### config.mk
export PLATFORM = ihp-sg13g2
export DESIGN_NAME = spi_slave_mode_if_flat
export DESIGN_NICKNAME = d
export VERILOG_FILES = /design/src/rtl/spi_pkg.sv /design/src/rtl/spi_slave_mode_if_if.sv /design/src/rtl/spi_edge_sync.sv /design/src/rtl/spi_slave_mode_if.sv /design/src/flat_wrapper.sv
export SDC_FILE = /design/constraint.sdc
export NUM_CORES = 1
export LEC_CHECK = 0
export BUFFER_PORTS_ARGS = -buffer_cell sg13g2_buf_2
export CAP_MARGIN = 10
export CORE_ASPECT_RATIO = 1.4
export CORE_MARGIN = 24
export CORE_UTILIZATION = 56
export CTS_CLUSTER_SIZE = 4
export DETAILED_ROUTE_END_ITERATION = 10
export GPL_TIMING_DRIVEN = 0
export PLACE_DENSITY = 0.8
export SETUP_SLACK_MARGIN = 0.2
export SYNTH_ARGS = -nofsm -noshare
export SYNTH_HDL_FRONTEND = slang
export SYNTH_SLANG_ARGS = --single-unit
export TNS_END_PERCENT = 100
### constraint.sdc
create_clock -name clk -period 1.4 [get_ports clk]
set_clock_uncertainty 0.2 [all_clocks]
set_input_delay 0.28 -clock clk [delete_from_list [all_inputs] [get_ports clk]]
set_output_delay 0.28 -clock clk [all_outputs]
set_load 0.01 [all_outputs]
### src/rtl/spi_pkg.sv
// spi_pkg: shared types and constants for the SPI slave front-end.
//   spi_state_t   - frame state machine encoding
//   CMD_*         - 2-bit command codes carried in the top bits of each frame
//   is_read_data  - helper: does this command request read data from the slave
package spi_pkg;

  typedef enum logic [2:0] {
    IDLE,
    RX,
    WAIT_TX,
    TX,
    DONE
  } spi_state_t;

  localparam logic [1:0] CMD_WR_ADDR = 2'b00;
  localparam logic [1:0] CMD_WR_DATA = 2'b01;
  localparam logic [1:0] CMD_RD_ADDR = 2'b10;
  localparam logic [1:0] CMD_RD_DATA = 2'b11;

  function automatic logic is_read_data(input logic [1:0] cmd);
    return cmd == CMD_RD_DATA;
  endfunction

endpackage

### src/rtl/spi_slave_mode_if_if.sv
// spi_slave_mode_if_if: parallel-side bus between the SPI slave and the
// register/RAM controller.
//   rx_data   - last complete frame, command in the two MSBs
//   rx_valid  - one-clk pulse when rx_data updates
//   tx_ready  - slave is waiting for read data
//   tx_valid  - tx_data is valid (controller side)
//   tx_data   - read data to shift out
//   frame_err - one-clk pulse on an aborted frame
// Modports: slave = the SPI block, master = the controller driving it.
interface spi_slave_mode_if_if #(
  parameter int DATA_W = 8
) ();

  logic [DATA_W+1:0] rx_data;
  logic              rx_valid;
  logic              tx_ready;
  logic              tx_valid;
  logic [DATA_W-1:0] tx_data;
  logic              frame_err;

  modport slave (
    output rx_data, rx_valid, tx_ready, frame_err,
    input  tx_valid, tx_data
  );

  modport master (
    input  rx_data, rx_valid, tx_ready, frame_err,
    output tx_valid, tx_data
  );

endinterface

### src/rtl/spi_edge_sync.sv
// spi_edge_sync: brings sclk/ss_n/mosi into the clk domain and turns sclk
// transitions into one-clk sample/shift pulses for the selected SPI mode.
//   clk, rst_n    - system clock, async active-low reset
//   sclk, ss_n,
//   mosi          - raw SPI pins (asynchronous)
//   ss_n_s        - synchronised slave select
//   mosi_s        - synchronised mosi, aligned with sample_pulse
//   sample_pulse  - one-clk pulse on the mode's sample edge
//   shift_pulse   - one-clk pulse on the mode's shift edge
module spi_edge_sync #(
  parameter int CPOL        = 0,
  parameter int CPHA        = 0,
  parameter int SYNC_STAGES = 2
) (
  input  logic clk,
  input  logic rst_n,
  input  logic sclk,
  input  logic ss_n,
  input  logic mosi,
  output logic ss_n_s,
  output logic mosi_s,
  output logic sample_pulse,
  output logic shift_pulse
);

  localparam logic IDLE_LVL = (CPOL != 0);
  localparam int   MSB      = SYNC_STAGES - 1;

  logic [MSB:0] sclk_sync_reg;
  logic [MSB:0] ss_n_sync_reg;
  logic [MSB:0] mosi_sync_reg;
  logic         sclk_prev_reg;
  logic         lead_reg;
  logic         trail_reg;
  logic         mosi_dly_reg;

  // The synchronisers reset to the pins' idle levels (sclk at CPOL, ss_n
  // deselected) so that leaving reset never looks like an edge or a select.
  always_ff @(posedge clk or negedge rst_n) begin
    if (!rst_n) begin
      sclk_sync_reg <= {SYNC_STAGES{IDLE_LVL}};
      ss_n_sync_reg <= '1;
      mosi_sync_reg <= '0;
      sclk_prev_reg <= IDLE_LVL;
      lead_reg      <= 1'b0;
      trail_reg     <= 1'b0;
      mosi_dly_reg  <= 1'b0;
    end else begin
      sclk_sync_reg <= {sclk_sync_reg[MSB-1:0], sclk};
      ss_n_sync_reg <= {ss_n_sync_reg[MSB-1:0], ss_n};
      mosi_sync_reg <= {mosi_sync_reg[MSB-1:0], mosi};
      sclk_prev_reg <= sclk_sync_reg[MSB];
      // Pulses are registered, giving SYNC_STAGES+1 clk pin-to-pulse latency.
      lead_reg      <= (sclk_sync_reg[MSB] != IDLE_LVL) && (sclk_prev_reg == IDLE_LVL);
      trail_reg     <= (sclk_sync_reg[MSB] == IDLE_LVL) && (sclk_prev_reg != IDLE_LVL);
      // Delay mosi by the same extra stage so it lines up with the pulses.
      mosi_dly_reg  <= mosi_sync_reg[MSB];
    end
  end

  assign ss_n_s       = ss_n_sync_reg[MSB];
  assign mosi_s       = mosi_dly_reg;
  assign sample_pulse = (CPHA != 0) ? trail_reg : lead_reg;
  assign shift_pulse  = (CPHA != 0) ? lead_reg  : trail_reg;

endmodule

### src/rtl/spi_slave_mode_if.sv
// spi_slave_mode_if: oversampled SPI slave front-end, all four CPOL/CPHA
// modes. Frame = 2-bit command + DATA_W payload, MSB first. A read-data
// command (11) pauses for tx data from the controller, then shifts it out.
//   clk, rst_n       - system clock (>= 4x SCLK), async active-low reset
//   sclk, ss_n, mosi - SPI pins from the master
//   miso, miso_oe    - serial read data and its output enable
//   bus (slave)      - rx_data/rx_valid, tx_ready/tx_valid/tx_data, frame_err
module spi_slave_mode_if
  import spi_pkg::*;
#(
  parameter int DATA_W      = 8,
  parameter int CPOL        = 0,
  parameter int CPHA        = 0,
  parameter int SYNC_STAGES = 2
) (
  input  logic                 clk,
  input  logic                 rst_n,
  input  logic                 sclk,
  input  logic                 ss_n,
  input  logic                 mosi,
  output logic                 miso,
  output logic                 miso_oe,
  spi_slave_mode_if_if.slave   bus
);

  localparam int FRAME_W = DATA_W + 2;
  localparam int CNT_W   = $clog2(DATA_W + 3);
  localparam logic [CNT_W-1:0] LAST_RX = CNT_W'(FRAME_W - 1);
  localparam logic [CNT_W-1:0] LAST_TX = CNT_W'(DATA_W - 1);

  logic ss_n_s;
  logic mosi_s;
  logic sample_pulse;
  logic shift_pulse;

  spi_edge_sync #(
    .CPOL        (CPOL),
    .CPHA        (CPHA),
    .SYNC_STAGES (SYNC_STAGES)
  ) u_edge_sync (
    .clk          (clk),
    .rst_n        (rst_n),
    .sclk         (sclk),
    .ss_n         (ss_n),
    .mosi         (mosi),
    .ss_n_s       (ss_n_s),
    .mosi_s       (mosi_s),
    .sample_pulse (sample_pulse),
    .shift_pulse  (shift_pulse)
  );

  spi_state_t          state_reg;
  logic [CNT_W-1:0]    cnt_reg;
  logic [FRAME_W-2:0]  rx_sr_reg;   // bits received so far; the last bit goes straight to rx_data
  logic [DATA_W-1:0]   tx_sr_reg;
  logic [FRAME_W-1:0]  rx_data_reg;
  logic                rx_valid_reg;
  logic                tx_ready_reg;
  logic                miso_oe_reg;
  logic                frame_err_reg;
  logic                skip_reg;    // CPHA=1: first shift edge in TX is already covered by the entry bit

  logic [FRAME_W-1:0]  rx_frame_next;
  logic                abort;

  assign rx_frame_next = {rx_sr_reg, mosi_s};
  // ss_n release has priority over any same-cycle sample edge.
  assign abort = ss_n_s && (state_reg inside {RX, WAIT_TX, TX});

  always_ff @(posedge clk or negedge rst_n) begin
    if (!rst_n) begin
      state_reg     <= IDLE;
      cnt_reg       <= '0;
      rx_sr_reg     <= '0;
      tx_sr_reg     <= '0;
      rx_data_reg   <= '0;
      rx_valid_reg  <= 1'b0;
      tx_ready_reg  <= 1'b0;
      miso_oe_reg   <= 1'b0;
      frame_err_reg <= 1'b0;
      skip_reg      <= 1'b0;
    end else begin
      rx_valid_reg  <= 1'b0;
      frame_err_reg <= 1'b0;
      if (abort) begin
        state_reg     <= IDLE;
        frame_err_reg <= 1'b1;
        tx_ready_reg  <= 1'b0;
        miso_oe_reg   <= 1'b0;
        tx_sr_reg     <= '0;
        cnt_reg       <= '0;
        skip_reg      <= 1'b0;
      end else begin
        case (state_reg)
          IDLE: begin
            if (!ss_n_s) begin
              state_reg <= RX;
              cnt_reg   <= '0;
              rx_sr_reg <= '0;
            end
          end
          RX: begin
            if (sample_pulse) begin
              rx_sr_reg <= rx_frame_next[FRAME_W-2:0];
              if (cnt_reg == LAST_RX) begin
                rx_data_reg  <= rx_frame_next;
                rx_valid_reg <= 1'b1;
                cnt_reg      <= '0;
                if (is_read_data(rx_frame_next[FRAME_W-1 -: 2])) begin
                  state_reg    <= WAIT_TX;
                  tx_ready_reg <= 1'b1;
                end else begin
                  state_reg <= DONE;
                end
              end else begin
                cnt_reg <= cnt_reg + 1'b1;
              end
            end
          end
          WAIT_TX: begin
            if (bus.tx_valid && tx_ready_reg) begin
              tx_sr_reg    <= bus.tx_data;
              tx_ready_reg <= 1'b0;
              miso_oe_reg  <= 1'b1;
              skip_reg     <= (CPHA != 0);
              state_reg    <= TX;
            end
          end
          TX: begin
            if (shift_pulse) begin
              if (skip_reg) begin
                skip_reg <= 1'b0;
              end else begin
                tx_sr_reg <= {tx_sr_reg[DATA_W-2:0], 1'b0};
              end
            end
            if (sample_pulse) begin
              if (cnt_reg == LAST_TX) begin
                state_reg   <= DONE;
                miso_oe_reg <= 1'b0;
                cnt_reg     <= '0;
              end else begin
                cnt_reg <= cnt_reg + 1'b1;
              end
            end
          end
          DONE: begin
            if (ss_n_s) begin
              state_reg <= IDLE;
            end
          end
          default: state_reg <= IDLE;
        endcase
      end
    end
  end

  // miso is decoded directly so the first bit appears the cycle TX is entered.
  assign miso          = (state_reg == TX) ? tx_sr_reg[DATA_W-1] : 1'b0;
  assign miso_oe       = miso_oe_reg;
  assign bus.rx_data   = rx_data_reg;
  assign bus.rx_valid  = rx_valid_reg;
  assign bus.tx_ready  = tx_ready_reg;
  assign bus.frame_err = frame_err_reg;

endmodule

### src/flat_wrapper.sv
// flat-port wrapper written by rule: the top's interface ports become plain ports
module spi_slave_mode_if_flat import spi_pkg::*;
#(
  parameter int DATA_W      = 8,
  parameter int CPOL        = 0,
  parameter int CPHA        = 0,
  parameter int SYNC_STAGES = 2
)
  (clk, rst_n, sclk, ss_n, mosi, miso, miso_oe, bus_rx_data, bus_rx_valid, bus_tx_ready, bus_frame_err, bus_tx_valid, bus_tx_data);
  spi_slave_mode_if_if #(.DATA_W(DATA_W)) bus_i ();
  input  logic clk;
  input  logic rst_n;
  input  logic sclk;
  input  logic ss_n;
  input  logic mosi;
  output logic miso;
  output logic miso_oe;
  output wire logic [$bits(bus_i.rx_data)-1:0] bus_rx_data;
  output wire logic [$bits(bus_i.rx_valid)-1:0] bus_rx_valid;
  output wire logic [$bits(bus_i.tx_ready)-1:0] bus_tx_ready;
  output wire logic [$bits(bus_i.frame_err)-1:0] bus_frame_err;
  input wire logic [$bits(bus_i.tx_valid)-1:0] bus_tx_valid;
  input wire logic [$bits(bus_i.tx_data)-1:0] bus_tx_data;
  assign bus_rx_data = bus_i.rx_data;
  assign bus_rx_valid = bus_i.rx_valid;
  assign bus_tx_ready = bus_i.tx_ready;
  assign bus_frame_err = bus_i.frame_err;
  assign bus_i.tx_valid = bus_tx_valid;
  assign bus_i.tx_data = bus_tx_data;
  spi_slave_mode_if #(.DATA_W(DATA_W), .CPOL(CPOL), .CPHA(CPHA), .SYNC_STAGES(SYNC_STAGES)) u_core (.clk(clk), .rst_n(rst_n), .sclk(sclk), .ss_n(ss_n), .mosi(mosi), .miso(miso), .miso_oe(miso_oe), .bus(bus_i));
endmodule
### ihp-sg13g2_excerpts/config.mk
# Some lines of ihp-sg13g2/config.mk
# The design's config.mk overrides what is set with ?=.
export DONT_USE_CELLS += \
sg13g2_lgcp_1 \
sg13g2_sighold \
sg13g2_slgcp_1 \
sg13g2_dfrbp_2
export CORE_MARGIN ?= 17.5
export PLACE_DENSITY ?= 0.65
export MIN_ROUTING_LAYER    ?= Metal2
export MAX_ROUTING_LAYER    ?= Metal5
### ihp-sg13g2_excerpts/tech.lef
# Some lines of ihp-sg13g2/lef/sg13g2_tech.lef
LAYER Metal2
  TYPE ROUTING ;
  DIRECTION VERTICAL ;
  PITCH 0.48 ;
  WIDTH 0.20 ;
END Metal2
LAYER Metal3
  TYPE ROUTING ;
  DIRECTION HORIZONTAL ;
  PITCH 0.42 ;
  WIDTH 0.20 ;
END Metal3
LAYER Metal4
  TYPE ROUTING ;
  DIRECTION VERTICAL ;
  PITCH 0.48 ;
  WIDTH 0.20 ;
END Metal4
LAYER Metal5
  TYPE ROUTING ;
  DIRECTION HORIZONTAL ;
  PITCH 0.42 ;
  WIDTH 0.20 ;
END Metal5
# Some lines of ihp-sg13g2/lef/sg13g2_stdcell.lef
SITE CoreSite
  CLASS CORE ;
  SIZE 0.48 BY 3.78 ;
END CoreSite
### ihp-sg13g2_excerpts/setRC.tcl
# Some lines of ihp-sg13g2/setRC.tcl
# kohm/um and pF/um, for estimates until the routed wires are extracted.
set_layer_rc -layer Metal2 -resistance 2.53519E-03 -capacitance 1.69121E-04
set_layer_rc -layer Metal3 -resistance 1.54329E-03 -capacitance 1.82832E-04
set_layer_rc -layer Metal4 -resistance 6.31424E-04 -capacitance 1.66454E-04
set_layer_rc -layer Metal5 -resistance 6.84051E-04 -capacitance 8.57431E-05
set_wire_rc -signal -resistance 2.07259E-03 -capacitance 1.73072E-04
set_wire_rc -clock -resistance 2.48603E-03 -capacitance 1.44812E-04
### ihp-sg13g2_excerpts/cells.lib
/* Parts of the Liberty data used for synthesis and timing (excerpt, values as in the source). It
   holds, for a selection of cell families, the type with the most total area after synthesis (run
   1). Some cells of the worst setup path after synthesis (run 1) are included. Delay tables are
   given for some arcs of that path, cut to the rows and columns near its slews and loads. Where
   several tables fit an arc's edges, the slowest sets its delay; tables that set no delay on this
   path are left out. The other tables are samples, cut to their first index points. Other cells,
   attributes and tables are omitted. */
/* ihp-sg13g2/lib/sg13g2_stdcell_typ_1p20V_25C.lib */
library (sg13g2_stdcell_typ_1p20V_25C) {
  delay_model : table_lookup;
  capacitive_load_unit (1,pf);
  leakage_power_unit : "1pW";
  time_unit : "1ns";
  voltage_unit : "1V";
  input_threshold_pct_fall : 50;
  input_threshold_pct_rise : 50;
  nom_temperature : 25;
  nom_voltage : 1.2;
  output_threshold_pct_fall : 50;
  output_threshold_pct_rise : 50;
  slew_lower_threshold_pct_fall : 20;
  slew_lower_threshold_pct_rise : 20;
  slew_upper_threshold_pct_fall : 80;
  slew_upper_threshold_pct_rise : 80;
  operating_conditions (sg13g2_stdcell_typ_1p20V_25C) {
    process : 1;
    temperature : 25;
    voltage : 1.2;
  }
  power_lut_template (POWER_7x7ds1) {
    variable_1 : input_transition_time;
    variable_2 : total_output_net_capacitance;
  }
  lu_table_template (TIMING_DELAY_7x7ds1) {
    variable_1 : input_net_transition;
    variable_2 : total_output_net_capacitance;
  }
  power_lut_template (passive_POWER_7x1ds1) {
    variable_1 : input_transition_time;
  }
  cell (sg13g2_a22oi_1) {
    area : 10.8486;
    cell_leakage_power : 138.865;
    pin (Y) {
      direction : "output";
      function : "!((A1*A2)+(B1*B2))";
    }
    pin (A1) {
      direction : "input";
      capacitance : 0.00310361;
      rise_capacitance : 0.00308057;
      fall_capacitance : 0.00312665;
    }
    pin (A2) {
      direction : "input";
      capacitance : 0.00309569;
      rise_capacitance : 0.00314706;
      fall_capacitance : 0.00304433;
    }
    pin (B1) {
      direction : "input";
      capacitance : 0.00303787;
      rise_capacitance : 0.00317505;
      fall_capacitance : 0.0029007;
    }
    pin (B2) {
      direction : "input";
      capacitance : 0.00301539;
      rise_capacitance : 0.00307879;
      fall_capacitance : 0.002952;
    }
  }
  cell (sg13g2_buf_4) {
    area : 14.5152;
    pin (X) {
      direction : "output";
      function : "A";
      timing () {
        related_pin : "A";
        timing_sense : positive_unate;
        timing_type : combinational;
        cell_fall (TIMING_DELAY_7x7ds1) {
          index_1 ("0.0186, 0.0966, 0.174, 0.3294");
          index_2 ("0.001, 0.0936, 0.156");
          values ( \
            "0.0624446, 0.126646, 0.162059", \
            "0.0998451, 0.165055, 0.200625", \
            "0.124525, 0.191821, 0.227359", \
            "0.159644, 0.231784, 0.267445" \
          );
        }
      }
    }
    pin (A) {
      direction : "input";
      capacitance : 0.00370215;
      rise_capacitance : 0.0038592;
      fall_capacitance : 0.00354511;
    }
  }
  cell (sg13g2_dfrbpq_1) {
    area : 48.9888;
    cell_leakage_power : 510.516;
    pin (Q) {
      direction : "output";
      function : "IQ";
      timing () {
        related_pin : "CLK";
        timing_sense : non_unate;
        timing_type : rising_edge;
        cell_rise (TIMING_DELAY_7x7ds1) {
          index_1 ("0.0186, 0.0966, 0.174");
          index_2 ("0.001, 0.0234, 0.039");
          values ( \
            "0.156312, 0.221556, 0.264872", \
            "0.193883, 0.259702, 0.303134", \
            "0.219552, 0.28525, 0.328671" \
          );
        }
      }
    }
    pin (CLK) {
      direction : "input";
      capacitance : 0.00276968;
      rise_capacitance : 0.00296935;
      fall_capacitance : 0.00253673;
      internal_power () {
        rise_power (passive_POWER_7x1ds1) {
          index_1 ("0.0186, 0.0966, 0.174");
          values ( \
            "0.0110468, 0.0106605, 0.0106869" \
          );
        }
      }
    }
    pin (D) {
      direction : "input";
      capacitance : 0.00141962;
      rise_capacitance : 0.00140953;
      fall_capacitance : 0.00142972;
    }
    pin (RESET_B) {
      direction : "input";
      capacitance : 0.00508666;
      rise_capacitance : 0.00509659;
      fall_capacitance : 0.00507838;
    }
    ff (IQ,IQN) {
      clear : "RESET_B'";
      clocked_on : "CLK";
      next_state : "D";
    }
  }
  cell (sg13g2_mux2_1) {
    area : 18.144;
    cell_leakage_power : 246.339;
    pin (X) {
      direction : "output";
      function : "(!S*A0)+(S*A1)";
      timing () {
        related_pin : "S";
        timing_sense : negative_unate;
        timing_type : combinational;
        when : "(A0 * !A1)";
        cell_rise (TIMING_DELAY_7x7ds1) {
          index_1 ("0.0186, 0.0966");
          index_2 ("0.001, 0.0234, 0.039");
          values ( \
            "0.115562, 0.184804, 0.228487", \
            "0.148863, 0.218209, 0.261906" \
          );
        }
      }
    }
    pin (A0) {
      direction : "input";
      capacitance : 0.00278055;
      rise_capacitance : 0.00282301;
      fall_capacitance : 0.00273808;
    }
    pin (A1) {
      direction : "input";
      capacitance : 0.00288461;
      rise_capacitance : 0.0029269;
      fall_capacitance : 0.00284232;
    }
    pin (S) {
      direction : "input";
      capacitance : 0.00505031;
      rise_capacitance : 0.00509659;
      fall_capacitance : 0.00500403;
    }
  }
  cell (sg13g2_nand2_1) {
    area : 7.2576;
    cell_leakage_power : 81.2456;
    pin (Y) {
      direction : "output";
      function : "!(A*B)";
      internal_power () {
        related_pin : "B";
        rise_power (POWER_7x7ds1) {
          index_1 ("0.0186, 0.0966, 0.174");
          index_2 ("0.001, 0.0234, 0.039");
          values ( \
            "0.00191815, 0.00206323, 0.00203896", \
            "0.00176814, 0.00192937, 0.00193448", \
            "0.00188254, 0.00186873, 0.00190522" \
          );
        }
      }
    }
    pin (A) {
      direction : "input";
      capacitance : 0.00288593;
      rise_capacitance : 0.00292764;
      fall_capacitance : 0.00284422;
    }
    pin (B) {
      direction : "input";
      capacitance : 0.00297812;
      rise_capacitance : 0.00309603;
      fall_capacitance : 0.0028602;
    }
  }
  cell (sg13g2_nand2b_1) {
    area : 9.072;
    pin (Y) {
      direction : "output";
      function : "!(!A_N*B)";
      timing () {
        related_pin : "B";
        timing_sense : negative_unate;
        timing_type : combinational;
        cell_fall (TIMING_DELAY_7x7ds1) {
          index_1 ("0.0966, 0.174");
          index_2 ("0.001, 0.0234");
          values ( \
            "0.0611691, 0.167966", \
            "0.0754259, 0.198831" \
          );
        }
      }
    }
    pin (A_N) {
      direction : "input";
      capacitance : 0.00224218;
      rise_capacitance : 0.0022721;
      fall_capacitance : 0.00221226;
    }
    pin (B) {
      direction : "input";
      capacitance : 0.00302537;
      rise_capacitance : 0.00314371;
      fall_capacitance : 0.00290704;
    }
  }
  cell (sg13g2_nand3_1) {
    area : 9.072;
    pin (Y) {
      direction : "output";
      function : "!(A*B*C)";
      timing () {
        related_pin : "B";
        timing_sense : negative_unate;
        timing_type : combinational;
        cell_fall (TIMING_DELAY_7x7ds1) {
          index_1 ("0.0186, 0.0966, 0.174, 0.3294");
          index_2 ("0.001, 0.0234");
          values ( \
            "0.0533148, 0.188643", \
            "0.0793009, 0.223065", \
            "0.0964369, 0.254611", \
            "0.119542, 0.308527" \
          );
        }
      }
    }
    pin (A) {
      direction : "input";
      capacitance : 0.00287977;
      rise_capacitance : 0.00291574;
      fall_capacitance : 0.0028438;
    }
    pin (B) {
      direction : "input";
      capacitance : 0.00300949;
      rise_capacitance : 0.00311491;
      fall_capacitance : 0.00290407;
    }
    pin (C) {
      direction : "input";
      capacitance : 0.00297917;
      rise_capacitance : 0.00310025;
      fall_capacitance : 0.00285809;
    }
  }
  cell (sg13g2_nor3_1) {
    area : 9.072;
    pin (Y) {
      direction : "output";
      function : "!(A+B+C)";
      timing () {
        related_pin : "B";
        timing_sense : negative_unate;
        timing_type : combinational;
        cell_rise (TIMING_DELAY_7x7ds1) {
          index_1 ("0.0186, 0.0966, 0.174");
          index_2 ("0.001, 0.0234");
          values ( \
            "0.0713288, 0.270165", \
            "0.0964829, 0.298894", \
            "0.112423, 0.325133" \
          );
        }
      }
    }
    pin (A) {
      direction : "input";
      capacitance : 0.00301098;
      rise_capacitance : 0.00297013;
      fall_capacitance : 0.00305182;
    }
    pin (B) {
      direction : "input";
      capacitance : 0.00302226;
      rise_capacitance : 0.00301265;
      fall_capacitance : 0.00303188;
    }
    pin (C) {
      direction : "input";
      capacitance : 0.00289876;
      rise_capacitance : 0.00297618;
      fall_capacitance : 0.00282134;
    }
  }
  cell (sg13g2_o21ai_1) {
    area : 9.072;
    cell_leakage_power : 126.64;
    pin (Y) {
      direction : "output";
      function : "!((A1+A2)*B1)";
    }
    pin (A1) {
      direction : "input";
      capacitance : 0.00337155;
      rise_capacitance : 0.00346418;
      fall_capacitance : 0.00327892;
    }
    pin (A2) {
      direction : "input";
      capacitance : 0.0033406;
      rise_capacitance : 0.00352754;
      fall_capacitance : 0.00315366;
    }
    pin (B1) {
      direction : "input";
      capacitance : 0.00320963;
      rise_capacitance : 0.00329962;
      fall_capacitance : 0.00311964;
    }
  }
}
The excerpt's cells in the synthesized netlist (run 1):

Instances and area
* dfrbpq_1: number 48, total area 2351.5 µm²
* nand2_1: number 35, total area 254.0 µm²
* o21ai_1: number 23, total area 208.7 µm²
* mux2_1: number 11, total area 199.6 µm²
* a22oi_1: number 9, total area 97.6 µm²
* buf_4: number 5, total area 72.6 µm²
* nor3_1: number 8, total area 72.6 µm²
* nand3_1: number 7, total area 63.5 µm²
* nand2b_1: number 6, total area 54.4 µm²
* other types (19): number 49, total area 469.9 µm²
* total: number 201, total area 3844.4 µm²

Cell delays on the worst setup path before layout (run 1):

Ideal clock, no wire load.

* kind: flip-flop to flip-flop
* launch clock arrival: 0.0000 ns

Arcs
* dfrbpq_1: arc CLK to Q, edge in and out rise to rise, input transition 0.0000 ns, fanout 8, output load 0.0251 pF, arc delay 0.2172 ns
* nand2b_1: arc B to Y, edge in and out rise to fall, input transition 0.1099 ns, fanout 3, output load 0.0091 pF, arc delay 0.1034 ns
* nor3_1: arc B to Y, edge in and out fall to rise, input transition 0.0741 ns, fanout 2, output load 0.0054 pF, arc delay 0.1287 ns
* nand3_1: arc B to Y, edge in and out rise to fall, input transition 0.1120 ns, fanout 2, output load 0.0086 pF, arc delay 0.1321 ns
* buf_4: arc A to X, edge in and out fall to fall, input transition 0.1022 ns, fanout 10, output load 0.0478 pF, arc delay 0.1347 ns
* mux2_1: arc S to X, edge in and out fall to rise, input transition 0.0524 ns, fanout 1, output load 0.0014 pF, arc delay 0.1313 ns

* arrival time: 0.8473 ns
* required time: 1.0818 ns
* path slack: 0.2345 ns

==> results of run 1 <==
==> synth_stat cells, types with 2 or more instances <==
| library cell | count | area, sq um |
|---|---|---|
| sg13g2_a21oi_1 | 7 | 63.5 |
| sg13g2_nor2b_1 | 9 | 81.6 |
| sg13g2_nor2_1 | 7 | 50.8 |
| sg13g2_nor3_1 | 8 | 72.6 |
| sg13g2_buf_1 | 2 | 14.5 |
| sg13g2_a21o_1 | 2 | 25.4 |
| sg13g2_nand2b_1 | 6 | 54.4 |
| sg13g2_or3_1 | 3 | 38.1 |
| sg13g2_buf_2 | 3 | 27.2 |
| sg13g2_buf_4 | 5 | 72.6 |
| sg13g2_nand3_1 | 7 | 63.5 |
| sg13g2_nor2_2 | 2 | 21.8 |
| sg13g2_dfrbpq_1 | 48 | 2350 |
| sg13g2_inv_1 | 4 | 21.8 |
| sg13g2_o21ai_1 | 23 | 209 |
| sg13g2_a22oi_1 | 9 | 97.6 |
| sg13g2_mux2_1 | 11 | 200 |
| sg13g2_nand2_1 | 35 | 254 |
==> where the power goes <==
part           switching (mW)  internal, mW  total (mW)
Clock                   0.303         0.237       0.540
Sequential             0.0295          1.92        1.95
Combinational           0.121         0.136       0.257
==> through the flow <==
stage / total power, mW / setup TNS (ns)
floorplan: 2.03 / 0
detailed placement: 2.10 / -7.43
CTS: 2.69 / 0
finish: 2.75 / -0.0931
global placement: 2.08 / 0
global route: 2.81 / -1.25
==> layer usage <==
| layer | share of wire (%) | track usage (%) | wire (um) |
|---|---|---|---|
| Metal2 | 53 | 18.2 | 5330 |
| Metal5 | 0.49 | 0 | 49 |
| Metal3 | 35 | 8.85 | 3530 |
| Metal4 | 11 | 1.43 | 1140 |
==> worst max-delay path by stage <==
stage	to	slack, ns	depth (start not counted)
after global placement	u_core.tx_sr_reg[1]	0.10	7
after floorplan	u_core.bus.rx_data[1]	0.23	5
final	u_core.rx_sr_reg[1]	-0.06	10
after CTS	miso	0.07	6
after detailed placement	u_core.rx_sr_reg[7]	-0.34	10
after global routing	u_core.tx_sr_reg[0]	-0.12	11
==> logic make-up (layout without fill, tap and decap cells) <==
group | count (synthesis) | in the layout | synth area share (%)
and+or+nand+nor | 84 | 84 | 18.6
muxes | 11 | 11 | 5.19
DFF | 48 | 48 | 61.2
AOI/OAI and AO/OA | 42 | 42 | 10.7
buffers and inverters | 16 | 118 | 4.34
==> worst max-delay path: stages, from the launching register on <==
cell             delay [ns]
sg13g2_dfrbpq_2        0.20
sg13g2_buf_8           0.08
sg13g2_buf_16          0.07
sg13g2_buf_2           0.08
sg13g2_nor2b_2         0.09
sg13g2_or3_1           0.17
sg13g2_buf_8           0.09
sg13g2_buf_16          0.07
sg13g2_buf_16          0.07
sg13g2_buf_16          0.07
sg13g2_o21ai_1         0.11
==> area by class of cell <==
cell class              instances  area (sq um)
inverters                       5          45.4
fillers                       220          1190
plain buffers                  11           218
multi-input cells             137          1400
clock buffers                   9           131
repair buffers                 93          1220
flip-flops and latches         48          2360
==> what timing repair did <==
action	in CTS	in global routing
hold buffers	5	0
hold endpoints to repair	5	0
resized for setup	69	21
setup buffers	31	11
endpoints found under the setup margin	49	38
pin swaps	26	5
gates cloned	0	0
==> out/results.ini, run 1 <==
[critical_path]
worst_setup_path_start_kind=flop
reg2reg_setup_slack_ns=-0.06
reg2regPathDepth=10
worst_ep_arrival_time_ns=1.34
ff_to_ff_end=u_core.rx_sr_reg[1]
timing_worst_setup_path_type=flop to flop
startpoint=u_core.state_reg[0]
critPathCaptureType=flop
worst_r2r_startpoint=u_core.state_reg[0]
critical_path.max_fanout=8
cp.required_ns=1.28

[finish]
num_antenna_cells=0
flow.area_growth_from_synthesis_pct=40.0
fraction_of_final_layout_cells_sized_beyond_drive_strength_1_pct=34.7
final_cell_mix=43 x sg13g2_buf_2, 42 x sg13g2_dfrbpq_1, 31 x sg13g2_buf_1
utilization_pct=81.8
largest_register_ffs=10
final_common_cell=sg13g2_buf_2
layout.cell_area.non_filler_sq_mm=0.00538
final_net_count=319
final_cell_count_no_fill=303

[hold_path]
hold_path.class=flop to flop
hp-start=u_core.u_edge_sync.mosi_sync_reg[1]
worstHoldEndpoint=u_core.u_edge_sync.mosi_s
min_path_cells=0

[yosys]
synth.lib_cells_used.distinct=28
yosys_warnings=1
mappedNetlistNets=215
mappedNetlistArea_sq_mm=0.00384
syn_avg_cell_area_sq_um=19.1
synth_flop_cell=sg13g2_dfrbpq_1
synthesis.instances=201
yosysSeqAreaShare_pct=61.2
postSynthRegisterBits=48

[sta]
timing_worst_slew_pin_value_ns=0.283
relative_slew_slack_pct=88.7
setup_viol_count_final=4
timing_hold_violations_final=0
timing_max_transition_violations_final=0
fanout_violations=0
rsz0062_at_grt=true
clock_period_minus_worst_slack_ns=1.46
fin_crit_sh_pct=104
setup_slack_ns=-0.0605
max_freq_ghz=0.685
fin_hold_ws_ns=0.00498

[status]
failed_checks=setup timing
status=finished, violations left

[routing]
route.final.wire_length_mm=10.0
detailroute.via_count=2104
route.detailed.vias_per_inst=6.94
drc=0
detail-route-antenna-nets=0
wire_per_inst_um=33.2
first_iter_violations=188
drt_pass1_iterations=4

[placement]
place_area_sq_mm=0.00423
pre_cts_worst_setup_slack_ns=-0.339
count_of_input_and_output_buffers=28
finalWeightedCongestion=0.503
dpl.cell_count=247
post-dp-hpwl_mm=4.93

[clocking]
ctsLongestPathBuffers=2
cts_tree=built
cts_made_buffers=9
clk_transition_reported_paths_ns=0.05
cts-htree-levels=3
root_buffer=sg13g2_buf_4
clock_latency_ns=0.23
clock-sinks=48

[global_route]
grt_util_all_layers_pct=6.80
grt_start_max_net_pins=9
antenna_found_initial=0
grt_first_pass_wirelength_mm=12.9
grt_pass1_vias=1896
globalRoute.totalOverflow=0

[power]
power.ir.vdd_worst_mv=5.02
power_leakage_nw=131
p_per_area_mw_per_mm2=510

[floorplanning]
die_area_sq_mm=0.0172
die-width_um=118
placeableCoreArea_sq_mm=0.00658
fp-row-count=25
taps=0
top_level_pins=29
initial_utilization_pct=58.5
die_y_um=146

[run]
count_of_maximum_capacitance_violations=0

No activity file was read; power rests on OpenSTA's default activity.
==> run 2: changes to the inputs <==
--- a/config.mk
+++ b/config.mk
@@ -14,6 +14,7 @@
 export DETAILED_ROUTE_END_ITERATION = 10
 export GPL_TIMING_DRIVEN = 0
 export PLACE_DENSITY = 0.8
+export RECOVER_POWER = 50
 export SETUP_SLACK_MARGIN = 0.2
 export SYNTH_ARGS = -nofsm -noshare
 export SYNTH_HDL_FRONTEND = slang
==> run 2 against run 1 <==
  * The run still ends with setup timing unresolved
  * Highest routed layer unchanged
  * Count of clock-buffer cells in the layout stayed put
  * Total power hardly changed
  * Fmax is 0.10% higher
  * Flip-flop and latch count stayed put
  * Largest cell class unchanged
  * Setup slack better by 0.0015 ns
  * First-iteration DRC count is 2.1% higher
==> out/results.ini, run 2 (synthesis gave the netlist of run 1 again) <==
[status]
status=finished, violations left
failed_checks=setup timing

[power]
power_leakage_nw=131
power.ir.vdd_worst_mv=4.99
power.total_mw=2.75
p_per_area_mw_per_mm2=512

[critical_path]
worst_setup_path_start_kind=flop
critical_path.max_fanout=8
timing_worst_setup_path_type=flop to flop
worst_ep_arrival_time_ns=1.34
critPathCaptureType=flop
worst_r2r_startpoint=u_core.state_reg[0]
cp.required_ns=1.28
reg2regPathDepth=10
ff_to_ff_end=u_core.rx_sr_reg[1]
reg2reg_setup_slack_ns=-0.06

[sta]
setup_slack_ns=-0.0589
clock_period_minus_worst_slack_ns=1.46
fin_setup_tns_ns=-0.0889
rsz0062_at_grt=true
timing_max_transition_violations_final=0
setup_viol_count_final=5
fin_crit_sh_pct=104
fanout_violations=0
fin_hold_ws_ns=0.00402
timing_worst_slew_pin_value_ns=0.273
max_freq_ghz=0.685
relative_slew_slack_pct=89.1
timing_hold_violations_final=0

[placement]
post-dp-hpwl_mm=4.93
count_of_input_and_output_buffers=28
pre_cts_worst_setup_slack_ns=-0.339
place_area_sq_mm=0.00423
finalWeightedCongestion=0.503
dpl.cell_count=247

[hold_path]
worstHoldEndpoint=u_core.u_edge_sync.mosi_s
hp-start=u_core.u_edge_sync.mosi_sync_reg[1]
hold_path.class=flop to flop
min_path_cells=0

[routing]
detail-route-antenna-nets=0
drc=0
metal4_wirelength_mm=1.15
length_of_routed_metal3_wiring_mm=3.57
drt_pass1_iterations=4
route.detailed.vias_per_inst=6.98
route.final.wire_length_mm=10.0
first_iter_violations=192
detailroute.via_count=2115
total_routed_wire_length_on_the_metal2_layer_mm=5.27
wire_per_inst_um=33.1

[global_route]
grt_pass1_vias=1896
antenna_found_initial=0
globalRoute.totalOverflow=0
grt_start_max_net_pins=9
grt_util_all_layers_pct=6.80
grt_first_pass_wirelength_mm=12.9

[clocking]
ctsLongestPathBuffers=2
cts_made_buffers=9
clock-sinks=48
root_buffer=sg13g2_buf_4
cts_tree=built
clk_transition_reported_paths_ns=0.05
clock_latency_ns=0.23
cts-htree-levels=3

[finish]
largest_register_ffs=10
layout.cell_area.non_filler_sq_mm=0.00537
num_antenna_cells=0
fraction_of_final_layout_cells_sized_beyond_drive_strength_1_pct=31.7
final_cell_mix=42 x sg13g2_dfrbpq_1, 40 x sg13g2_buf_1, 34 x sg13g2_buf_2
final_net_count=319
final_common_cell=sg13g2_dfrbpq_1
utilization_pct=81.6
flow.area_growth_from_synthesis_pct=39.6
final_cell_count_no_fill=303

[floorplanning]
die-width_um=118
die_y_um=146
initial_utilization_pct=58.5
die_area_sq_mm=0.0172
taps=0
top_level_pins=29
fp-row-count=25
placeableCoreArea_sq_mm=0.00658

[run]
count_of_maximum_capacitance_violations=0

==> run 2: cell type report <==
type / instances / area, sq um
fillers: 224 / 1210
multi-input cells: 137 / 1400
inverters: 5 / 45.4
flip-flops and latches: 48 / 2360
repair buffers: 93 / 1210
plain buffers: 11 / 218
clock buffers: 9 / 131
==> run 2: worst max path at each step <==
stage,startpoint,end,slack (ns),depth (start not counted)
floorplan,u_core.cnt_reg[0],u_core.bus.rx_data[1],0.23,5
global placement,u_core.state_reg[2],u_core.tx_sr_reg[1],0.10,7
detailed placement,u_core.state_reg[0],u_core.rx_sr_reg[7],-0.34,10
CTS,u_core.state_reg[0],miso,0.07,6
global route,u_core.state_reg[0],u_core.tx_sr_reg[0],-0.12,11
finish,u_core.state_reg[0],u_core.rx_sr_reg[1],-0.06,10
==> run 2: layer usage <==
metal / global-route usage (%) / share of wire (%) / vias to the layer above
Metal1: - / - / 938
Metal2: 18.2 / 53 / 1000
Metal3: 8.85 / 36 / 167
Metal4: 1.43 / 12 / 10
Metal5: 0 / 0.28 / -
==> run 2: timing repair <==
| action | 4_1_cts | 5_1_grt |
|---|---|---|
| hold endpoints to repair | 5 | 0 |
| setup endpoints to repair | 49 | 38 |
| pin swaps | 26 | 5 |
| resized for setup | 69 | 21 |
| hold buffers | 5 | 0 |
| setup buffers | 31 | 11 |
==> run 2: critical path, cell delays in order (launching register included) <==
cell             delay [ns]
sg13g2_dfrbpq_2        0.20
sg13g2_buf_8           0.08
sg13g2_buf_16          0.07
sg13g2_buf_2           0.08
sg13g2_nor2b_2         0.09
sg13g2_or3_1           0.17
sg13g2_buf_8           0.09
sg13g2_buf_16          0.07
sg13g2_buf_16          0.07
sg13g2_buf_16          0.07
sg13g2_o21ai_1         0.12
==> run 2: power by group <==
part / switching (mW) / internal [mW] / total (mW)
combinational: 0.121 / 0.135 / 0.256
sequential: 0.0294 / 1.92 / 1.95
clock: 0.304 / 0.237 / 0.541
==> run 3: changes to the inputs <==
--- a/config.mk
+++ b/config.mk
@@ -5,16 +5,17 @@
 export SDC_FILE = /design/constraint.sdc
 export NUM_CORES = 1
 export LEC_CHECK = 0
-export BUFFER_PORTS_ARGS = -buffer_cell sg13g2_buf_2
 export CAP_MARGIN = 10
 export CORE_ASPECT_RATIO = 1.4
 export CORE_MARGIN = 24
-export CORE_UTILIZATION = 56
+export CORE_UTILIZATION = 60
 export CTS_CLUSTER_SIZE = 4
 export DETAILED_ROUTE_END_ITERATION = 10
+export DONT_BUFFER_PORTS = 1
 export GPL_TIMING_DRIVEN = 0
 export PLACE_DENSITY = 0.8
 export RECOVER_POWER = 50
+export REMOVE_ABC_BUFFERS = 1
 export SETUP_SLACK_MARGIN = 0.2
 export SYNTH_ARGS = -nofsm -noshare
 export SYNTH_HDL_FRONTEND = slang
==> constraint.sdc (replaced) <==
create_clock -name clk -period 1.4 [get_ports clk]
set_clock_uncertainty 0.2 [all_clocks]
set_input_delay 0.21 -clock clk [delete_from_list [all_inputs] [get_ports clk]]
set_output_delay 0.21 -clock clk [all_outputs]
set_load 0.01 [all_outputs]
==> run 3 against run 2 <==
  * The run ends with hold timing unresolved
  * Combinational power decreased by 38%
  * Sequential power about the same
  * Largest power group unchanged
  * Count of clock-buffer cells in the layout unchanged
  * Fmax increased by 11%
  * Sequential share of layout area increased by 5.8 points
  * Flip-flop and latch count unchanged
  * Die area decreased by 4.2%
  * Global-route usage decreased by 0.77 points
  * Non-clock buffer count decreased by 49
  * Setup slack improved by 0.15 ns
  * Critical path depth decreased by 1
  * Cell count decreased by 16%
==> out/results.ini, run 3 (synthesis gave the netlist of run 1 again) <==
[power]
p_comb_share_pct=6.0
power_leakage_nw=127
p_per_area_mw_per_mm2=552
internal_power_mw=2.24
total_net_switching_power_uw=376
power_share_of_the_sequential_group_pct=74.5
power_frac_clock_pct=19.4
power.ir.vdd_worst_mv=7.52
switching_power_as_a_share_of_total_power_pct=14.3
power.total_mw=2.62

[sta]
rsz0062_at_grt=true
timing_max_transition_violations_final=0
clock_period_minus_worst_slack_ns=1.31
timing_worst_slew_pin_value_ns=0.166
fin_hold_ws_ns=-0.119
fin_crit_sh_pct=93.6
fanout_violations=0
max_freq_ghz=0.763
setup_viol_count_final=0
timing_hold_violations_final=50
relative_slew_slack_pct=93.4

[hold_path]
hold_path.class=primary input to async pin

[floorplanning]
placeableCoreArea_sq_mm=0.00610
fp-row-count=24
taps=0
top_level_pins=29
die_area_sq_mm=0.0165
initial_utilization_pct=63.1
die_y_um=143
die-width_um=116

[finish]
final_common_cell=sg13g2_dfrbpq_1
num_antenna_cells=0
fillers=215
final_net_count=270
fraction_of_final_layout_cells_sized_beyond_drive_strength_1_pct=27.6
final_cell_mix=40 x sg13g2_dfrbpq_1, 24 x sg13g2_buf_1, 23 x sg13g2_o21ai_1
flow.area_growth_from_synthesis_pct=23.5
layout.cell_area.non_filler_sq_mm=0.00475
largest_register_ffs=10

[global_route]
grt_pass1_vias=1723
grt_util_all_layers_pct=6.03
antenna_found_initial=0
busiest_layer=Metal2
grtUsagemetal3_pct=7.45
grt_util_metal2_pct=17.7
grt_first_pass_wirelength_mm=11.1
grt_start_max_net_pins=49
grt_util_metal4_pct=0.583
globalRoute.totalOverflow=0

[status]
failed_checks=hold timing
status=finished, violations left

[critical_path]
timing_worst_setup_path_type=flop to flop
cp.required_ns=1.30
reg2reg_setup_slack_ns=0.09
timing.critical_path.cells=buf_8 > buf_2 > nor2_2 > nand4_1 > buf_1 > buf_1 > buf_1 > buf_2 > o21ai_1
worst_setup_path_start_kind=flop
worst_path_max_delay_cell=sg13g2_dfrbpq_2
worst_ep_arrival_time_ns=1.21
cpPeakStageDelay_ns=0.20
crit_top_cell=sg13g2_buf_1
critical_path.max_fanout=4
critPathCaptureType=flop

[clocking]
clock-sinks=48
cts-htree-levels=3
cts_tree=built
clock_latency_ns=0.22
holdBufCountCts=12
ctsLongestPathBuffers=2
cts_made_buffers=9
root_buffer=sg13g2_buf_4
clk_transition_reported_paths_ns=0.05

[routing]
wire_per_inst_um=28.2
detail-route-antenna-nets=0
route.final.wire_length_mm=7.16
drc=0
first_iter_violations=194
route.detailed.vias_per_inst=6.77
detailroute.via_count=1720
drt_pass1_iterations=5

[run]
count_of_maximum_capacitance_violations=0

[placement]
count_of_input_and_output_buffers=0
finalWeightedCongestion=0.503
place_area_sq_mm=0.00381
post-dp-hpwl_mm=4.47

## run 3: changes by cell type in the layout (fill, tap and decap cells not counted), moves of 5 or more
cell,change
sg13g2_dlygate4sd3_1,+7
sg13g2_nand2_1,-9
sg13g2_buf_16,-6
sg13g2_nand2_2,+9
sg13g2_buf_2,-28
sg13g2_buf_8,-5
sg13g2_buf_1,-16
## run 3: final cells by class
cell class / count / area (sq um) / share of cell area, %
sequential: 48 / 2370 / 49.8
multi-input combinational: 137 / 1450 / 30.5
timing repair buffer: 55 / 766 / 16.1
clock buffer: 9 / 131 / 2.75
inverter: 5 / 34.5 / 0.726
## run 3: stage by stage
step                      TNS, ns  worst slack (ns)  utilization (%)  hold slack (ns)  std cells
after floorplan             -1.40           -0.0969                -          -0.0164        190
after detailed placement    -4.66            -0.383             62.5          -0.0147        204
after CTS                       0            0.0747             74.8           -0.109        249
final                           0            0.0893             77.9           -0.119        254
after global placement      -7.65            -0.402             60.8          -0.0148        190
after global routing            0          0.000841             77.9           -0.133        254
## run 3: path summary, 6_finish.rpt
check,from,end,cells past startpoint
worst min register to register,u_core.u_edge_sync.mosi_sync_reg[1],u_core.u_edge_sync.mosi_s,0
worst min-delay path,rst_n,u_core.tx_sr_reg[4],0
max in group asynchronous,rst_n,u_core.rx_sr_reg[1],0
worst max-delay path,u_core.state_reg[2],u_core.tx_sr_reg[6],9
worst max register to register,u_core.state_reg[2],u_core.tx_sr_reg[6],9
min in group clk,bus_tx_valid,u_core.state_reg[0],2
## run 3: routing by layer
metal   vias up  part of all wire, %  wire (um)
Metal1      836                    -          -
Metal5        -                    0          0
Metal2      776                   54       3870
Metal4        0                   10        721
Metal3      108                   36       2570
## run 3: what timing repair did
action                                  in CTS  in global routing
endpoints found under the setup margin      38                 37
pin swaps                                   10                 20
hold endpoints to repair                    61                 50
setup buffers                               24                  5
gates resized for setup                     47                 32
## run 3: critical path, delay by kind of cell, from the launching register on
kind                   cells  cell delay [ns]
buffers and inverters      6             0.47
AOI/OAI and AO/OA          1             0.08
and+or+nand+nor            2             0.22
DFF                        1             0.20
## run 3: power by group through the flow
stage          combinational (mW)  sequential [mW]  clock, mW
2_1_floorplan              0.0581             1.96          0
3_3_place_gp               0.0662             1.97          0
3_5_place_dp               0.0842             1.97          0
4_1_cts                     0.138             1.95      0.521
5_1_grt                     0.172             1.96      0.570
6_report                    0.158             1.95      0.510
